### config.mk
export PLATFORM = asap7
export DESIGN_NAME = pm_loader
export DESIGN_NICKNAME = d
export VERILOG_FILES = /design/src/rtl/pm_loader_pkg.sv /design/src/rtl/pm_loader_timer.sv /design/src/rtl/pm_loader.sv
export SDC_FILE = /design/constraint.sdc
export NUM_CORES = 1
export LEC_CHECK = 0
export BUFFER_PORTS_ARGS = -buffer_cell BUFx3_ASAP7_75t_R
export CAP_MARGIN = 20
export CELL_PAD_IN_SITES_DETAIL_PLACEMENT = 1
export CELL_PAD_IN_SITES_GLOBAL_PLACEMENT = 1
export CORE_ASPECT_RATIO = 0.8
export CORE_MARGIN = 1
export CORE_UTILIZATION = 25
export CORNER = TC
export DETAILED_ROUTE_END_ITERATION = 7
export PLACE_DENSITY_LB_ADDON = 0.1
export SLEW_MARGIN = 30
export SYNTH_ARGS = -nofsm -noshare
export SYNTH_HDL_FRONTEND = slang
export SYNTH_SLANG_ARGS = --single-unit
### constraint.sdc
# times in ps, capacitances in fF
create_clock -name clk -period 480 [get_ports clk]
set_input_delay 96 -clock clk [delete_from_list [all_inputs] [get_ports clk]]
set_output_delay 96 -clock clk [all_outputs]
set_load 1 [all_outputs]
### src/rtl/pm_loader_pkg.sv
// Shared types and constants for the program-memory loader.
package pm_loader_pkg;

    typedef enum logic [2:0] {
        IDLE = 3'd0,
        LEN  = 3'd1,
        DATA = 3'd2,
        CSUM = 3'd3,
        ERR  = 3'd4
    } state_t;

    localparam logic [7:0] HDR_BYTE_DEFAULT = 8'hA5;

    localparam logic [1:0] ERR_NONE    = 2'b00;
    localparam logic [1:0] ERR_CSUM    = 2'b01;
    localparam logic [1:0] ERR_TIMEOUT = 2'b10;

    // Program memory write-port payload
    typedef struct packed {
        logic [7:0] addr;
        logic [7:0] data;
    } pm_wr_t;

endpackage

### src/rtl/pm_loader_timer.sv
// Inter-byte idle timer; expired is high during the cycle in which the
// count would reach TIMEOUT_CYC.
module loader_timer #(
    parameter int unsigned TIMEOUT_CYC = 1000,
    parameter int unsigned TW          = 10
) (
    input  logic clk,
    input  logic reset,
    input  logic clr,
    input  logic en,
    output logic expired
);

    localparam logic [TW-1:0] LAST = TW'(TIMEOUT_CYC - 1);

    logic [TW-1:0] cnt;

    always_ff @(posedge clk or negedge reset) begin
        if (!reset) begin
            cnt     <= '0;
            expired <= 1'b0;
        end else if (clr || !en) begin
            cnt     <= '0;
            expired <= 1'b0;
        end else begin
            cnt     <= cnt + TW'(1);
            expired <= ((cnt + TW'(1)) == LAST);
        end
    end

endmodule

### src/rtl/pm_loader.sv
// Loads a framed, checksummed byte stream into program memory and holds the
// CPU in reset until a verified image is present.
module pm_loader
    import pm_loader_pkg::*;
#(
    parameter logic [7:0]  HDR_BYTE    = HDR_BYTE_DEFAULT,
    parameter int unsigned TIMEOUT_CYC = 1000,
    parameter int unsigned TW          = 10
) (
    input  logic       clk,
    input  logic       reset,
    input  logic [7:0] in_data,
    input  logic       in_valid,
    output logic       in_ready,
    input  logic       err_clr,
    output logic [7:0] pm_wr_addr,
    output logic [7:0] pm_wr_data,
    output logic       pm_wren,
    output logic       cpu_reset,
    output logic       busy,
    output logic       load_ok,
    output logic       err,
    output logic [1:0] err_code,
    output logic [8:0] bytes_loaded
);

    state_t     state;
    state_t     state_next;
    pm_wr_t     pm_wr;
    logic [7:0] addr;
    logic [8:0] count;
    logic [7:0] checksum;
    logic       accept;
    logic       timer_en;
    logic       expired;
    logic       last_byte;
    logic       csum_match;

    assign accept     = in_valid & in_ready;
    assign timer_en   = (state == LEN) || (state == DATA) || (state == CSUM);
    assign last_byte  = ((bytes_loaded + 9'd1) == count);
    assign csum_match = (in_data == checksum);
    assign pm_wr_addr = pm_wr.addr;
    assign pm_wr_data = pm_wr.data;

    loader_timer #(
        .TIMEOUT_CYC (TIMEOUT_CYC),
        .TW          (TW)
    ) u_timer (
        .clk     (clk),
        .reset   (reset),
        .clr     (accept),
        .en      (timer_en),
        .expired (expired)
    );

    always_ff @(posedge clk or negedge reset) begin
        if (!reset) begin
            state <= IDLE;
        end else begin
            state <= state_next;
        end
    end

    // An accepted byte always takes priority over a timeout in the same cycle
    always_comb begin
        state_next = state;
        case (state)
            IDLE: begin
                if (accept && (in_data == HDR_BYTE)) state_next = LEN;
            end
            LEN: begin
                if (accept)       state_next = DATA;
                else if (expired) state_next = ERR;
            end
            DATA: begin
                if (accept) begin
                    if (last_byte) state_next = CSUM;
                end else if (expired) begin
                    state_next = ERR;
                end
            end
            CSUM: begin
                if (accept)       state_next = csum_match ? IDLE : ERR;
                else if (expired) state_next = ERR;
            end
            ERR: begin
                if (err_clr) state_next = IDLE;
            end
            default: state_next = IDLE;
        endcase
    end

    // Datapath, write port and status registers
    always_ff @(posedge clk or negedge reset) begin
        if (!reset) begin
            in_ready     <= 1'b1;
            pm_wren      <= 1'b0;
            pm_wr        <= '0;
            cpu_reset    <= 1'b1;
            busy         <= 1'b0;
            load_ok      <= 1'b0;
            err          <= 1'b0;
            err_code     <= ERR_NONE;
            bytes_loaded <= '0;
            checksum     <= '0;
            addr         <= '0;
            count        <= '0;
        end else begin
            pm_wren  <= 1'b0;
            in_ready <= (state_next != ERR);
            busy     <= (state_next == LEN) || (state_next == DATA) || (state_next == CSUM);
            err      <= (state_next == ERR);
            case (state)
                IDLE: begin
                    if (accept && (in_data == HDR_BYTE)) begin
                        cpu_reset    <= 1'b1;
                        load_ok      <= 1'b0;
                        bytes_loaded <= '0;
                        checksum     <= '0;
                    end
                end
                LEN: begin
                    if (accept) begin
                        count <= (in_data == 8'h00) ? 9'd256 : {1'b0, in_data};
                        addr  <= '0;
                    end else if (expired) begin
                        err_code <= ERR_TIMEOUT;
                    end
                end
                DATA: begin
                    if (accept) begin
                        pm_wren      <= 1'b1;
                        pm_wr.addr   <= addr;
                        pm_wr.data   <= in_data;
                        addr         <= addr + 8'd1;
                        checksum     <= checksum + in_data;
                        bytes_loaded <= bytes_loaded + 9'd1;
                    end else if (expired) begin
                        err_code <= ERR_TIMEOUT;
                    end
                end
                CSUM: begin
                    if (accept) begin
                        if (csum_match) begin
                            load_ok   <= 1'b1;
                            cpu_reset <= 1'b0;
                        end else begin
                            err_code <= ERR_CSUM;
                        end
                    end else if (expired) begin
                        err_code <= ERR_TIMEOUT;
                    end
                end
                ERR: begin
                    cpu_reset <= 1'b1;
                    if (err_clr) err_code <= ERR_NONE;
                end
                default: ;
            endcase
        end
    end

endmodule

==> results of run 1 <==
[through the flow]
| stage | utilization, % | worst slack, ps | total power, uW | hold WS (ps) | cell area (sq um) |
|---|---|---|---|---|---|
| 6_report | 29.65 | 117.5 | 390.8 | 53.45 | 70.55 |
| 5_1_grt | 29.65 | 105.7 | 408.7 | 51.87 | 70.55 |
| 4_1_cts | 29.65 | 115.9 | 397.4 | 54.35 | 70.55 |
| 3_5_place_dp | 28.80 | 92.07 | 266.3 | 60.77 | 68.53 |
| 3_3_place_gp | 28.80 | 96.00 | 265.9 | 59.45 | 68.53 |
| 2_1_floorplan | - | 110.4 | 241.2 | 56.65 | 63.09 |
[cell usage in the layout (no fill, tap or decap), types with 8 or more instances in the layout]
cell type / instances
DFFASRHQNx1: 71
TIEHIx1: 71
INVx1: 54
BUFx3: 47
AO21x1: 31
OA21x2: 31
NAND2x1: 30
AND2x2: 21
XNOR2x2: 19
OAI21x1: 17
OR3x1: 16
OR2x2: 12
AND3x1: 12
BUFx4: 9
NOR2x1: 8
[cell families (layout without fill, tap and decap cells)]
logic type      Yosys count  in the layout
xor+xnor                 25             25
simple gates            125            125
compound gates          106            106
flops                    71             71
buf+inv                  77            122
fa+ha+maj                 6              6
other cells               1             71
[report_power, final]
group	internal (uW)	switching, uW
Clock	58.4	71.0
Combinational	51.7	50.0
Sequential	141	18.5
[layout make-up]
type	instances	area [sq um]	area share [%]
clock inverter	4	0.6269	0.8886
clock buffer	12	1.400	1.984
sequential	71	26.91	38.15
inverter	58	2.595	3.678
timing repair buffer	48	4.257	6.034
multi-input combinational	262	28.68	40.65
tie	71	3.106	4.402
tap	102	2.974	4.216
[sequential cells by signal (all words and copies together) (netlist names), 2 cells and up]
name	count
state	2
pm_wr_addr	8
u_timer.cnt	10
err_code	2
checksum	8
addr	8
bytes_loaded	9
count	9
pm_wr_data	8
[how the worst max path moves through the flow]
| stage | startpoint | endpoint |
|---|---|---|
| final | checksum[1]$_DFFE_PN0P_ | checksum[7]$_DFFE_PN0P_ |
| after global routing | checksum[1]$_DFFE_PN0P_ | checksum[7]$_DFFE_PN0P_ |
| after CTS | checksum[1]$_DFFE_PN0P_ | checksum[7]$_DFFE_PN0P_ |
| after detailed placement | in_data[2] | checksum[7]$_DFFE_PN0P_ |
| after global placement | in_data[2] | checksum[7]$_DFFE_PN0P_ |
| after floorplan | in_data[0] | checksum[7]$_DFFE_PN0P_ |
[routing by layer]
layer,share of wire (%),vias up
M7,0,-
M2,48,2359
M1,-,1514
M3,44,128
M4,5.4,28
M5,2.0,0
M6,0,0
==> impl_results.md, run 1 <==
- Yosys warns: 1
- Antenna cell count: 0
- CP arrival: 411 ps
- Hold Path Class: input pin to async pin
- Cell Pwr Density: 5539 mW/mm^2
- GRT Util Overall: 5.598%
- Reg-to-reg critical path endpoint: checksum[7]$_DFFE_PN0P_
- Critical-path maximum fanout: 4
- Placed Cells: 612
- Synth area leader: DFFASRHQNx1
- P&R area growth vs syn: 17.54%
- Via count: 4029
- M4 routed WL: 71 microns
- WP depth: 10
- First-pass GRT wire length: 2123 microns
- Ratio of cells with drive above 1 in the final layout: 32.32%
- DRT M2 WL: around 640 microns
- Peak supply drop: about 1.2 mV
- Slew @ Worst Pin: 194.3 ps
- CTS tree: built
- Worst Path Buf+Inv: 1
- Layout Cells excl Fill: 628
- CP endpoint kind: flip-flop
- Dpl hpwl: 937.6 microns
- Largest family of logic cells by synthesized area: compound AO/OA/AOI/OAI gates
- Top cells by area, synth: DFFASRHQNx1 45%, OA21x2 5.3%, XNOR2x2 5.1%
- Crit path largest cell delay: 82 ps
- Post-DR vias/cell: 6.416
- Routed WL: ~1300 microns
- Total CTS buffers: 9
- Fillers: 1295
- Site Rows: 51
- Aggregate global routing overflow: 0
- Post-synth top area share: roughly 45%
- Status: finished, final reports clean
- Total core area: 237.9 sq um
- # DRC: 0
- M3 Use GR: a little over 10%
- Post-CTS Resized: 0
- M3 Routed Length: roughly 600 microns
- Fmax: 2759 MHz
- Setup crit start kind: flip-flop
- Vias in the first global route: 3941
- Most frequent cell after synthesis: DFFASRHQNx1
- Setup TNS Final: 0 ps
- Die area: 306.5 sq um
- # port buffers: 44
- Top FF cell, synth: DFFASRHQNx1
- Clock latency on the worst-skew pair: approximately 66 ps
- Delay-heaviest family, CP: adder cells
- Setup Viol. Count Final: 0
- RSZ-0062 raised after global routing: no
- Postcts setup bufs: 0
- Crit-path cells: INVx1, AO31x2, AO31x2, MAJx2, MAJx2, FAx1, FAx1, XNOR2x2, OAI21x1, OA21x2
- XOR/XNOR Fraction of Synth Area: 6.704%
- GRT M2 Usage: between 10% and 20%
- Post-synthesis cell area: 60.03 sq um
- WL/cell: 2.110 microns
- DR pass1 iterations: 4
- Compound-cell area share of the yosys netlist: 19.65%
- Leakage: 0.04929 uW
- Clock H-tree levels: 3
- Area share of fa/ha/maj cells after synthesis: 1.797%
- Root Driver: BUFx4
- Starting Density: between 20% and 30%
- Final min period: around 360 ps
- Detailed Route Iter0 Violations: 92
- Final clock skew: about 5.4 ps
- Chip width: about 19 microns
- Cells on worst reg2reg path: 10
- Routing usage on M4: 1.932%
- Syn Inst Count: 411
- Final Hold Fails: 0
- Antenna viol nets, final: 0
- Synth Area per Inst: approximately 0.15 sq um
- Number of top-level pins: 45
- Synth cell types: 37
- Top cells by count, synth: 71 x DFFASRHQNx1, 55 x INVx1, 31 x AO21x1, 31 x OA21x2, 30 x NAND2x1
- Pin count of the biggest net entering global routing: 58
- Kind of critical path: flip-flop to flip-flop
- Sequential area share after synthesis: 44.84%
- Slew margin rel.: 39.29%
- Asr flop ratio synth: 100.0%
- Slew Viols, Final: 0
- GP Congestion: 0.5233
- Hold_buf cts: 0
- Clk sinks: 71
- WP data required: about 530 ps
- Synthesized flop and latch total: 71
- Worst-path clk slew: 25 ps
- Simple-gate share of the synthesized area: 19.63%
- CP max-delay cell: DFFASRHQNx1
- GRT Max-Usage Layer: M2
- Total Nets Final: 537
- FF-to-FF Start: checksum[1]$_DFFE_PN0P_
- Clock Tree Buf Depth: 2
- Max cap viols: 0
- Slack of the worst reg-to-reg path: 117 ps
- Final period util: 75.52%
- Die Span Y: roughly 16 microns
Note: power is estimated with default switching activity, not from simulation.
==> run 2: changes to the inputs <==
ABC_AREA = 1   (was default)
clock period = 340 ps   (was 480 ps; I/O delays follow)
==> run 2 against run 1 <==
Effect of this change: power grew to 2.5 times the previous value; via count rose by 2.7%; hold slack worse by 34 ps; combinational power rose to 4.6 times the previous value; global-route usage grew 0.15 points; fmax grew 18%; largest power group is now combinational cells.
==> impl_results.md, run 2 <==
- Largest regs: u_timer.cnt x10, bytes_loaded x9, count x9
- CP endpoint kind: flip-flop
- Syn Inst Count: 431
- Hold_buf cts: 0
- Sequential area share after synthesis: between 40% and 50%
- Vias in the first global route: ~4000
- M3 Use GR: 10.59%
- Routing usage on M4: 1.771%
- Total Nets Final: 574
- P&R area growth vs syn: 20.53%
- Synth Area per Inst: 0.1409 sq um
- Most frequent cells in the layout: 79 x INVx1, 71 x DFFASRHQNx1, 71 x TIEHIx1
- GRT Util Overall: 5.753%
- Asr flop ratio synth: 100.0%
- Clock H-tree levels: 3
- Worst Path Buf+Inv: 0
- Final Hold Fails: 0
- Number of top-level pins: 45
- Via count: 4139
- Setup TNS Final: 0 ps
- Final clock skew: 5.458 ps
- Largest register FFs: 10
- Setup crit start kind: flip-flop
- Worst-path clk slew: 26 ps
- Cell Pwr Density: 13410 mW/mm^2
- Hold_ws: 19.69 ps
- Top cells by area, synth: DFFASRHQNx1 44%, NAND2x1 5.9%, INVx1 5.7%
- Delay-heaviest family, CP: adder cells
- Post-DR vias/cell: 6.224
- GP Congestion: 0.5450
- Clk sinks: 71
- Antenna cell count: 0
- Die Span Y: about 16 microns
- Post-synthesis cell area: 60.71 sq um
- Dpl hpwl: 1038 microns
- Top cells by count, synth: 79 x INVx1, 71 x DFFASRHQNx1, 41 x NAND2x1
- First-pass GRT wire length: 2200 microns
- Root Driver: BUFx4
- GRT M2 Usage: roughly 14%
- WP data required: 386 ps
- Status: finished, final reports clean
- Kind of critical path: flip-flop to flip-flop
- Postcts setup bufs: 0
- Starting Density: 25.36%
- Slew margin rel.: 56.47%
- GRT Max-Usage Layer: M2
- CP arrival: 353 ps
- Clock Tree Buf Depth: 2
- Post-synth top area share: between 40% and 50%
- Setup Viol. Count Final: 0
- Post-CTS Resized: 0
- Crit-path cells: NOR2x1, MAJx2, MAJx2, AO21x1, AO21x1, FAx1, FAx1, XOR2x2, OAI22x1
- Ratio of cells with drive above 1 in the final layout: 25.04%
- WL/cell: 2.105 microns
- CTS tree: built
- Synth cell types: 40
- Top FF cell, synth: DFFASRHQNx1
- CP max-delay cell: DFFASRHQNx1
- Synthesized flop and latch total: 71
- Peak supply drop: between 2 and 2.5 mV
- Crit path largest cell delay: 65 ps
- Detailed Route Iter0 Violations: between 40 and 50
- Pin count of the biggest net entering global routing: 40
- Top reg by flops: u_timer.cnt
- Yosys warns: 1
- Final min period: 307.0 ps
- Commonest non-fill, non-tap cell in the layout: INVx1
- Die area: 309.5 sq um
- Hold Path Class: input pin to async pin
- FF-to-FF Start: checksum[0]$_DFFE_PN0P_
- Leakage: 0.04977 uW
- Slew Viols, Final: 0
- # DRC: 0
- Clock latency on the worst-skew pair: 66 ps
- Antenna viol nets, final: 0
- Max cap viols: 0
- Worst Setup SP: checksum[0]$_DFFE_PN0P_
- Routed WL: 1400 microns
- Total CTS buffers: 9
- Fmax: 3257 MHz
- Aggregate global routing overflow: 0
- Most frequent cell after synthesis: INVx1
- DR pass1 iterations: 3
- Critical-path maximum fanout: 2
- Slew @ Worst Pin: 139.3 ps
- Final period util: 90.31%
- Site Rows: between 50 and 60
- Total core area: 239.4 sq um
- Chip width: 19.42 microns
- RSZ-0062 raised after global routing: no
- # port buffers: 44
- Synth area leader: DFFASRHQNx1
run 2: cell count changes after synthesis, moves of 11 or more:
cell | before | now
XNOR2x2 | 19 | 3
NAND2x1 | 30 | 41
AND2x2 | 21 | 9
OA21x2 | 31 | 6
NOR2x1 | 8 | 26
OR3x1 | 16 | 2
AND3x1 | 12 | 38
INVx1 | 55 | 79
OR2x2 | 12 | 0
run 2: worst paths after layout:
path / endpoint / slack (ps) / depth (start not counted)
hold reg to reg: cpu_reset$_DFFE_PN1P_ / 57 / 1
max in group asynchronous: bytes_loaded[5]$_DFFE_PN0P_ / 230 / 2
setup / recovery: checksum[7]$_DFFE_PN0P_ / 33 / 9
hold / removal: bytes_loaded[6]$_DFFE_PN0P_ / 20 / 1
min in group clk: err$_DFF_PN0_ / 25 / 3
setup reg to reg: checksum[7]$_DFFE_PN0P_ / 33 / 9
run 2: cells by family after synthesis:
family,Yosys count,synth area share [%]
AND/OR/NAND/NOR,152,26.06
flip-flops,71,44.33
buffers and inverters,102,8.501
adder cells (fa/ha/maj),6,1.777
AO/OA/AOI/OAI,82,14.77
other,1,0.07205
XOR/XNOR,17,4.491
run 2: metrics by stage:
stage	total power, uW	instance area, sq um	cells	utilization [%]	setup slack (ps)
finish	981.5	73.18	665	30.56	32.96
floorplan	690.2	63.77	501	-	18.34
CTS	996.9	73.18	665	30.56	30.28
detailed placement	805.7	70.87	649	29.60	-4.608
global route	1031	73.18	665	30.56	20.07
global placement	802.3	70.87	649	29.60	-3.707
run 2: worst reg2reg max path, stage delays in order, from the launching register on:
cell and delay [ps]:
DFFASRHQNx1 65, NOR2x1 18, MAJx2 28, MAJx2 27
AO21x1 22, AO21x1 25, FAx1 29, FAx1 28
XOR2x2 33, OAI22x1 14
run 2: power breakdown:
part           total, uW  switching, uW  internal, uW
clock network        189            100          88.8
logic                468            247           221
registers            324           51.0           273
run 2: cell type report:
class / count / area (sq um)
tie cells: 71 / 3.106
clock buffers: 12 / 1.502
fillers: 1310 / 166.3
well taps: 102 / 2.974
multi-input cells: 257 / 28.59
repair buffers: 56 / 5.016
clock inverters: 4 / 0.8019
inverters: 92 / 4.272
flip-flops and latches: 71 / 26.91
run 2: routing by layer:
metal / part of all wire, % / up-vias / routed length, microns
M3: 45 / 121 / 625
M2: 49 / 2435 / 681
M5: 2.3 / 0 / 32
M1: - / 1551 / -
M6: 0 / 0 / 0
M4: 4.4 / 32 / 61
M7: 0 / - / 0
==> run 3: changes to the inputs <==
HOLD_SLACK_MARGIN = 10.0   (was default)
REMOVE_ABC_BUFFERS = 1   (was default)
==> run 3 against run 2 <==
Effect of this change: critical path depth is the same; clock-buffer cell count up 2; power is 1.3% lower; sequential power barely moved.
==> impl_results.md, run 3 (synthesis gave the netlist of run 2 again) <==
- Number of top-level pins: 45
- Min setup slack post-route: 28.81 ps
- Starting Density: 25.36%
- Chip width: 19.42 microns
- Dpl ws: -8.999 ps
- Setup crit start kind: flip-flop
- Final clock skew: 4.516 ps
- CTS tree: built
- Fmax: approximately 3200 MHz
- Reg power frac: 33.6%
- Hold_buf cts: 0
- GRT Util Overall: between 5 and 6%
- Clock power frac: 18.3%
- Clock H-tree levels: 3
- Clk sinks: 71
- CP arrival: 355 ps
- Postcts setup bufs: 0
- # DRC: 0
- # port buffers: 44
- Site Rows: 51
- Peak supply drop: 2.152 mV
- Most frequent cells in the layout: 79 x INVx1, 71 x DFFASRHQNx1, 71 x TIEHIx1
- Clock latency on the worst-skew pair: 64 ps
- Layout Cells excl Fill: approximately 670
- Slew Viols, Final: 0
- Kind of critical path: flip-flop to flip-flop
- Worst-path clk slew: between 20 and 25 ps
- Cell Area, Placed: 70.87 sq um
- Max cap viols: 0
- Placed Cells: ~650
- Final min period: 311.2 ps
- Via count: between 4000 and 5000
- Root Driver: BUFx4
- Leakage: between 0.04 and 0.05 uW
- Ratio of cells with drive above 1 in the final layout: around a quarter
- Pint: 581.0 uW
- Logic pwr share: around 48%
- Slew margin rel.: 53.36%
- Largest regs: u_timer.cnt x10, bytes_loaded x9, count x9
- Antenna viol nets, final: 0
- RSZ-0062 raised after global routing: no
- Vias in the first global route: 4019
- Pin count of the biggest net entering global routing: 43
- Final period util: a little over 90%
- GP Congestion: 0.5601
- Die area: 309.5 sq um
- Post-DR vias/cell: roughly 6.1
- Status: finished, final reports clean
- Post-CTS Resized: 0
- WP data required: 384 ps
- Cell Pwr Density: 13340 mW/mm^2
- Slew @ Worst Pin: 149.3 ps
- Dpl hpwl: 1026 microns
- DR pass1 iterations: 4
- Post-route cell area: 72.64 sq um
- Clock Tree Buf Depth: 2
- First-pass GRT wire length: 2170 microns
- Switching share of power: between 40% and 50%
- Top reg by flops: u_timer.cnt
- P&R area growth vs syn: 19.64%
- WL/cell: 2.081 microns
- Die Span Y: 15.94 microns
- Aggregate global routing overflow: 0
- Routed WL: 1384 microns
- Commonest non-fill, non-tap cell in the layout: INVx1
- CP endpoint kind: flip-flop
- NetSw: 387.9 uW
- Critical-path maximum fanout: 2
- Antenna cell count: 0
- Setup Viol. Count Final: 0
- Total core area: 239.4 sq um
- Final Hold Fails: 0
- Total Nets Final: 574
- Total CTS buffers: 9
- Largest register FFs: 10
- Detailed Route Iter0 Violations: 57
- Hold Path Class: input pin to async pin
run 3: cell count changes in the layout (fill, tap and decap cells not counted), sizes merged:
| cell | previous run | this run |
|---|---|---|
| CKINVDC | 2 | 0 |
| BUF | 68 | 70 |
run 3: worst max-delay path, stage by stage, from the launching register on:
cell	delay, ps
DFFASRHQNx1	64
NOR2x1	20
MAJx2	29
MAJx2	28
AO21x1	22
AO21x1	25
FAx1	29
FAx1	28
XOR2x2	33
OAI22x1	14
run 3: power by group through the flow:
stage	Sequential, uW	Clock, uW	Combinational (uW)
floorplan	329	0	347
global placement	333	0	469
detailed placement	333	0	472
CTS	327	184	473
global route	331	192	495
finish	326	177	466
run 3: cell type report:
class                           count  area (sq um)
Clock buffer                       14         1.618
Clock inverter                      2        0.1458
Fill cell                        1340         166.8
Inverter                           92         4.272
Multi-Input combinational cell    257         28.59
Sequential cell                    71         26.91
Tap cell                          102         2.974
Tie cell                           71         3.106
Timing Repair Buffer               56         5.016
run 3: stage by stage:
step	total power (uW)	util [%]	setup TNS, ps	hold WS [ps]
2_1_floorplan	676.3	-	0	41.33
3_3_place_gp	801.3	29.60	-6.496	57.84
3_5_place_dp	804.5	29.60	-8.999	57.86
4_1_cts	984.4	30.34	0	20.37
5_1_grt	1018	30.34	0	17.33
6_report	968.9	30.34	0	19.90
run 3: path summary, 6_finish.rpt:
| kind | start | endpoint | slack, ps | depth (start not counted) |
|---|---|---|---|---|
| max reg2reg | checksum[0]$_DFFE_PN0P_ | checksum[7]$_DFFE_PN0P_ | 29 | 9 |
| max | checksum[0]$_DFFE_PN0P_ | checksum[7]$_DFFE_PN0P_ | 29 | 9 |
| min reg2reg | cpu_reset$_DFFE_PN1P_ | cpu_reset$_DFFE_PN1P_ | 56 | 1 |
| max in group asynchronous | reset | pm_wr_data[7]$_DFFE_PN0P_ | 226 | 2 |
| min in group clk | err_clr | err$_DFF_PN0_ | 27 | 3 |
| min | reset | pm_wren$_DFF_PN0_ | 20 | 1 |
run 3: metal layers:
metal,track usage (%),vias to the layer above,routed length (microns)
M1,-,1551,-
M5,1.535,0,33
M4,1.671,37,56
M6,0,0,0
M2,14.16,2331,668
M7,0,-,0
M3,10.56,112,626
